### config.mk
export PLATFORM = ihp-sg13g2
export DESIGN_NAME = cav4_lb_sequencer_flat
export DESIGN_NICKNAME = d
export VERILOG_FILES = /design/src/rtl/cav4_lb_sequencer_if.sv /design/src/rtl/cav4_lb_sequencer.sv /design/src/flat_wrapper.sv
export SDC_FILE = /design/constraint.sdc
export NUM_CORES = 1
export LEC_CHECK = 0
export ABC_AREA = 1
export ABC_CLOCK_PERIOD_IN_PS = 1200
export BUFFER_PORTS_ARGS = -buffer_cell sg13g2_buf_2
export CAP_MARGIN = 40
export CORE_AREA = 18 18 191 125
export DETAILED_ROUTE_END_ITERATION = 10
export DIE_AREA = 0 0 209 143
export GPL_ROUTABILITY_DRIVEN = 0
export PLACE_DENSITY_LB_ADDON = 0.15
export SLEW_MARGIN = 20
export SYNTH_ARGS = -nofsm -noshare
export SYNTH_HDL_FRONTEND = slang
export SYNTH_SLANG_ARGS = --single-unit
### constraint.sdc
create_clock -name clk -period 1.2 [get_ports clk]
set_input_delay 0.24 -clock clk [delete_from_list [all_inputs] [get_ports clk]]
set_output_delay 0.24 -clock clk [all_outputs]
set_load 0.005 [all_outputs]
### src/rtl/cav4_lb_sequencer_if.sv
// Local-bus write port of one cav4_mode instance: the host write channel in,
// the single shared lb write strobe out.
interface cav4_lb_sequencer_if #(
  parameter int AW = 15,
  parameter int DW = 32
);
  // Host channel: a write transfers on every rising clk edge where host_write
  // and host_ready are both high; while host_ready is low the master holds
  // host_write, host_addr and host_data stable until the transfer completes.
  logic [DW-1:0] host_data;
  logic [AW-1:0] host_addr;
  logic          host_write;
  logic          host_ready;
  logic [DW-1:0] lb_data;
  logic [AW-1:0] lb_addr;
  logic          lb_write;

  modport master (
    output host_data, host_addr, host_write,
    input  host_ready, lb_data, lb_addr, lb_write
  );

  modport slave (
    input  host_data, host_addr, host_write,
    output host_ready, lb_data, lb_addr, lb_write
  );
endinterface

### src/rtl/cav4_lb_sequencer.sv
// Shares one cav4_mode local-bus write port between the host and an init
// sequencer that replays an {addr,data} table from an external 1-cycle ROM.
module cav4_lb_sequencer #(
  parameter int AW         = 15,
  parameter int DW         = 32,
  parameter int N_ENTRIES  = 4,
  parameter int GAP_CYCLES = 1,
  parameter int AUTO_START = 1
) (
  input  logic                      clk,
  input  logic                      rst_n,
  input  logic                      start,
  cav4_lb_sequencer_if.slave        bus,
  output logic [$clog2(N_ENTRIES > 1 ? N_ENTRIES : 2)-1:0] tbl_addr,
  input  logic [AW+DW-1:0]          tbl_data,
  output logic                      busy,
  output logic                      done,
  output logic [2:0]                dbg_state
);

  localparam int TAW = $clog2(N_ENTRIES > 1 ? N_ENTRIES : 2);
  localparam int IW  = $clog2(N_ENTRIES + 1);
  localparam int GW  = (GAP_CYCLES > 1) ? $clog2(GAP_CYCLES) : 1;

  typedef enum logic [2:0] {
    S_IDLE  = 3'd0,
    S_FETCH = 3'd1,
    S_WAIT  = 3'd2,
    S_WRITE = 3'd3,
    S_GAP   = 3'd4,
    S_DONE  = 3'd5
  } state_e;

  state_e          state_q, state_d;
  logic [IW-1:0]   idx_q, idx_d;
  logic [GW-1:0]   gap_q, gap_d;
  logic            pend_q, pend_d;
  logic            live_q, live_d;
  logic [TAW-1:0]  tbl_addr_q, tbl_addr_d;
  logic [AW-1:0]   lb_addr_q, lb_addr_d;
  logic [DW-1:0]   lb_data_q, lb_data_d;
  logic            lb_write_q, lb_write_d;
  logic            busy_q, busy_d;
  logic            done_q, done_d;
  logic            host_ready;
  logic            host_acc;
  logic            tbl_term;

  // live_q keeps host_ready low while rst_n is asserted even when no auto replay is pending.
  assign host_ready = (state_q == S_IDLE) && !pend_q && live_q;
  assign host_acc   = bus.host_write && host_ready;
  assign tbl_term   = &tbl_data[AW+DW-1:DW];

  always_comb begin
    state_d    = state_q;
    idx_d      = idx_q;
    gap_d      = gap_q;
    pend_d     = pend_q;
    live_d     = 1'b1;
    tbl_addr_d = tbl_addr_q;
    lb_addr_d  = lb_addr_q;
    lb_data_d  = lb_data_q;
    lb_write_d = 1'b0;
    busy_d     = busy_q;
    done_d     = 1'b0;
    case (state_q)
      S_IDLE: begin
        if (host_acc) begin
          // Host write goes out first; a same-cycle start waits one cycle in pend.
          lb_addr_d  = bus.host_addr;
          lb_data_d  = bus.host_data;
          lb_write_d = 1'b1;
          if (start) pend_d = 1'b1;
        end else if (start || pend_q) begin
          state_d = S_FETCH;
          idx_d   = '0;
          busy_d  = 1'b1;
          pend_d  = 1'b0;
        end
      end
      S_FETCH: begin
        tbl_addr_d = idx_q[TAW-1:0];
        state_d    = S_WAIT;
      end
      S_WAIT: state_d = S_WRITE;
      S_WRITE: begin
        if (tbl_term) begin
          state_d = S_DONE;
          done_d  = 1'b1;
        end else begin
          lb_addr_d  = tbl_data[AW+DW-1:DW];
          lb_data_d  = tbl_data[DW-1:0];
          lb_write_d = 1'b1;
          idx_d      = idx_q + 1'b1;
          gap_d      = '0;
          if (GAP_CYCLES > 0) begin
            state_d = S_GAP;
          end else if (int'(idx_d) == N_ENTRIES) begin
            state_d = S_DONE;
            done_d  = 1'b1;
          end else begin
            state_d = S_FETCH;
          end
        end
      end
      S_GAP: begin
        if (int'(gap_q) + 1 >= GAP_CYCLES) begin
          if (int'(idx_q) == N_ENTRIES) begin
            state_d = S_DONE;
            done_d  = 1'b1;
          end else begin
            state_d = S_FETCH;
          end
        end else begin
          gap_d = gap_q + 1'b1;
        end
      end
      S_DONE: begin
        busy_d  = 1'b0;
        state_d = S_IDLE;
      end
      default: state_d = S_IDLE;
    endcase
  end

  always_ff @(posedge clk or negedge rst_n) begin
    if (!rst_n) begin
      state_q    <= S_IDLE;
      idx_q      <= '0;
      gap_q      <= '0;
      pend_q     <= (AUTO_START != 0);
      live_q     <= 1'b0;
      tbl_addr_q <= '0;
      lb_addr_q  <= '0;
      lb_data_q  <= '0;
      lb_write_q <= 1'b0;
      busy_q     <= 1'b0;
      done_q     <= 1'b0;
    end else begin
      state_q    <= state_d;
      idx_q      <= idx_d;
      gap_q      <= gap_d;
      pend_q     <= pend_d;
      live_q     <= live_d;
      tbl_addr_q <= tbl_addr_d;
      lb_addr_q  <= lb_addr_d;
      lb_data_q  <= lb_data_d;
      lb_write_q <= lb_write_d;
      busy_q     <= busy_d;
      done_q     <= done_d;
    end
  end

  assign bus.host_ready = host_ready;
  assign bus.lb_addr    = lb_addr_q;
  assign bus.lb_data    = lb_data_q;
  assign bus.lb_write   = lb_write_q;
  assign tbl_addr       = tbl_addr_q;
  assign busy           = busy_q;
  assign done           = done_q;
  assign dbg_state      = state_q;

endmodule

### src/flat_wrapper.sv
// flat-port wrapper written by rule: the top's interface ports become plain ports
module cav4_lb_sequencer_flat 
#(
  parameter int AW         = 15,
  parameter int DW         = 32,
  parameter int N_ENTRIES  = 4,
  parameter int GAP_CYCLES = 1,
  parameter int AUTO_START = 1
)
  (clk, rst_n, start, tbl_addr, tbl_data, busy, done, dbg_state, bus_host_data, bus_host_addr, bus_host_write, bus_host_ready, bus_lb_data, bus_lb_addr, bus_lb_write);
  cav4_lb_sequencer_if #(.AW(AW), .DW(DW)) bus_i ();
  input  logic clk;
  input  logic rst_n;
  input  logic start;
  output logic [$clog2(N_ENTRIES > 1 ? N_ENTRIES : 2)-1:0] tbl_addr;
  input  logic [AW+DW-1:0] tbl_data;
  output logic busy;
  output logic done;
  output logic [2:0] dbg_state;
  input wire logic [$bits(bus_i.host_data)-1:0] bus_host_data;
  input wire logic [$bits(bus_i.host_addr)-1:0] bus_host_addr;
  input wire logic [$bits(bus_i.host_write)-1:0] bus_host_write;
  output wire logic [$bits(bus_i.host_ready)-1:0] bus_host_ready;
  output wire logic [$bits(bus_i.lb_data)-1:0] bus_lb_data;
  output wire logic [$bits(bus_i.lb_addr)-1:0] bus_lb_addr;
  output wire logic [$bits(bus_i.lb_write)-1:0] bus_lb_write;
  assign bus_i.host_data = bus_host_data;
  assign bus_i.host_addr = bus_host_addr;
  assign bus_i.host_write = bus_host_write;
  assign bus_host_ready = bus_i.host_ready;
  assign bus_lb_data = bus_i.lb_data;
  assign bus_lb_addr = bus_i.lb_addr;
  assign bus_lb_write = bus_i.lb_write;
  cav4_lb_sequencer #(.AW(AW), .DW(DW), .N_ENTRIES(N_ENTRIES), .GAP_CYCLES(GAP_CYCLES), .AUTO_START(AUTO_START)) u_core (.clk(clk), .rst_n(rst_n), .start(start), .bus(bus_i), .tbl_addr(tbl_addr), .tbl_data(tbl_data), .busy(busy), .done(done), .dbg_state(dbg_state));
endmodule
==> reports/metrics.yaml <==
outcome:
  status: "complete, but fails checks"
  violations: "fanout limit"
grt:
  grt_max_degree: 17
  track_usage: 0.0746
  grt_pass1_wl_um: 25000
  grt_remaining_overflow: 0
  antenna_found_initial: 0
  grt_pass1_vias: 3781
die:
  fp-row-count: 28
  io_pins: 154
  nWellTaps: 0
  coreArea_mm2: 0.0182
  initial_core_util: 0.339
  die_width_um: 209
  dieArea_mm2: 0.0299
  die_y_um: 143
routing:
  drcViolationCount: 0
  wl_um: 16400
  wire_per_inst_um: 24.3
  via_per_inst: 5.25
  vias: 3548
  initialDrtViolationCount: 182
  first_pass_iters: 6
  postRouteAntennaNets: 0
critical_path:
  critPathSlowestCell: "dfrbpq_2"
  crit_path_end_kind: "flop"
  rrSetupSlack_ps: 50
  crit_arrival_ps: 1320
  slowest_delay_ps: 200
  worstPathCellList: "inv_2 > nand3_1 > buf_4 > buf_8 > buf_8 > buf_8 > buf_2 > nand2_1 > o21ai_1 > nand4_1 > nand2_2"
  startpoint_type: "flop"
  crit_path_frequent_cell: "buf_8"
  cp_max_fo: 8
  required_ps: 1370
  critPathKind: "reg -> reg"
pwr:
  sequentialPowerShare: 0.361
  ir_worst_vdd_mv: 17.5
  p_sw_frac: 0.291
  p_per_area_mw_per_mm2: 1340
  p_clk_frac: 0.223
  p_sw_w: 0.00358
  p_comb_frac: 0.416
  p_int_w: 0.00871
  leakagePower_nw: 630
clocking:
  clockRootBuffer: "buf_8"
  tritoncts: "done"
  cts_buffer_depth: 2
  clk_pin_slew_ps: 30
  htree_levels: 4
  cts_buffers: 17
  clk_latency_ps: 290
  clkSinkCount: 60
sta:
  min_period_ps: 1150
  setup_violations: 0
  fmax_ghz: 0.871
  rsz0062_at_grt: "true"
  drv_slew: 0
  clock_skew_ps: 8.93
  fin_tns_setup_ps: 0
  finalHoldViolCount: 0
  tightest_slew_ps: 237
  period_share: 0.957
  slew_headroom: 0.905
  drv_fanout: 1
logic_synthesis:
  avgSynthCellArea_um2: 14.0
  syn_inst: 442
  synth_fp_nets: 540
  syn-cell-area_mm2: 0.00619
  yosysSeqAreaShare: 0.475
  synth_warnings: 1
  synth_cell_types: 22
  synth_seq_cells: 60
finish:
  fin_area_mm2: 0.00918
  finish.net_count: 772
  drive_above_1_share: 0.402
  area_growth_syn_to_layout_pct: 48.5
  diodes: 0
flow_run:
  maxCapViolCount: 0
placement:
  place.port_buffers: 153
  hpwl_um: 13500
  place_area_mm2: 0.00818
hold_path:
  hold_class: "in -> async"
## synthesized netlist by cell type, drive strengths merged
cell / number / area [um2]
nor3: 5 / 45.4
dfrbpq: 60 / 2940
mux2: 2 / 36.3
nand3b: 1 / 12.7
tiehi: 1 / 7.26
nor2b: 2 / 18.1
o21ai: 49 / 445
xor2: 1 / 14.5
nand4: 52 / 566
nand2: 163 / 1300
nand3: 3 / 27.2
inv: 54 / 296
buf: 35 / 372
a21oi: 3 / 27.2
nor2: 11 / 83.5
## logic make-up (layout without fill, tap and decap cells)
logic type             Yosys count  count (layout)  share of synthesized area
XOR/XNOR                         1               1                    0.00235
other                            1               1                    0.00117
buffers and inverters           89             323                      0.108
AO/OA/AOI/OAI                   52              52                     0.0763
multiplexers                     2               2                    0.00587
AND/OR/NAND/NOR                237             237                      0.331
flip-flops                      60              60                      0.475
## layout by cell type (no fill, tap or decap), types with 2 or more instances in the layout
master    Yosys  routed
buf_2         9     179
buf_1        20      39
a21oi_1       3       3
inv_1        53      57
nand3_1       3       3
buf_16        1      17
o21ai_1      49      49
nor2_2        1       3
nor3_1        5       4
mux2_1        2       2
nand4_1      52      52
nor2_1       10       8
nand2_2      31      38
nor2b_1       2       2
nand2_1     132     125
dfrbpq_2      0       3
dfrbpq_1     60      57
buf_4         2       9
buf_8         3      21
## worst paths after layout
check,from,end,cells past startpoint
worst min-delay path,rst_n,u_core.bus.lb_data[3]$_DFFE_PN0P_,1
worst max register to register,u_core.dbg_state[2]$_DFFE_PN0P_,u_core.bus.lb_data[0]$_DFFE_PN0P_,11
worst min register to register,u_core.bus.lb_data[31]$_DFFE_PN0P_,u_core.bus.lb_data[31]$_DFFE_PN0P_,2
min in group clk,bus_host_data[19],u_core.bus.lb_data[19]$_DFFE_PN0P_,5
max in group asynchronous,rst_n,u_core.bus.lb_data[20]$_DFFE_PN0P_,3
worst max-delay path,u_core.dbg_state[2]$_DFFE_PN0P_,u_core.bus.lb_data[0]$_DFFE_PN0P_,11
## worst max-delay path, delay by kind of cell (launching register included)
kind,cells,cell delay (ps)
AOI/OAI and AO/OA,1,60
buffers and inverters,6,440
DFF,1,200
and+or+nand+nor,4,300
## routing by layer
layer	part of all wire	track usage	wire length, um	vias up
Metal5	0.00018	0	3	-
Metal1	-	-	-	1941
Metal2	0.49	0.164	7970	1556
Metal4	0.010	0	167	4
Metal3	0.50	0.137	8250	47
## flip-flops by register name, summed over array words and instances (netlist names)
name                 flops
u_core.bus.lb_data      32
u_core.bus.lb_addr      15
u_core.dbg_state         3
u_core.idx_q             3
u_core.tbl_addr          2
u_core.bus.lb_write      1
u_core.busy              1
u_core.done              1
u_core.live_q            1
u_core.pend_q            1
## area by class of cell
type                            count  area [um2]
Fill cell                        1116        9050
Sequential cell                    60        2940
Multi-Input combinational cell    292        2610
Timing Repair Buffer              248        2550
Clock buffer                       17         749
Inverter                           54         296
Clock inverter                      4        21.8
Tie cell                            1        7.26
## per-stage QoR
stage          hold slack (ps)  std cells  power [W]   util  setup slack (ps)
3_3_place_gp               276        650    0.00918  0.448             -41.8
5_1_grt                    190        676     0.0131  0.504             -28.9
4_1_cts                    193        672     0.0121  0.491             -22.3
6_report                   187        676     0.0123  0.504              51.6
2_1_floorplan              269        442    0.00700      -               104
3_5_place_dp               276        651    0.00926  0.448             -88.2
## timing repair
action	4_1_cts	5_1_grt
pin swaps	1	24
setup buffers	0	4
cloned	0	0
hold buffers	0	0
endpoints found under the setup margin	14	51
gates resized for setup	5	40
## power groups by stage
stage | Combinational, W | Sequential (W) | Clock (W)
floorplan | 0.00260 | 0.00440 | 0
global placement | 0.00475 | 0.00443 | 0
detailed placement | 0.00482 | 0.00444 | 0
CTS | 0.00485 | 0.00443 | 0.00278
global route | 0.00569 | 0.00452 | 0.00288
finish | 0.00511 | 0.00443 | 0.00274
Power figures use the tool's default switching activity.
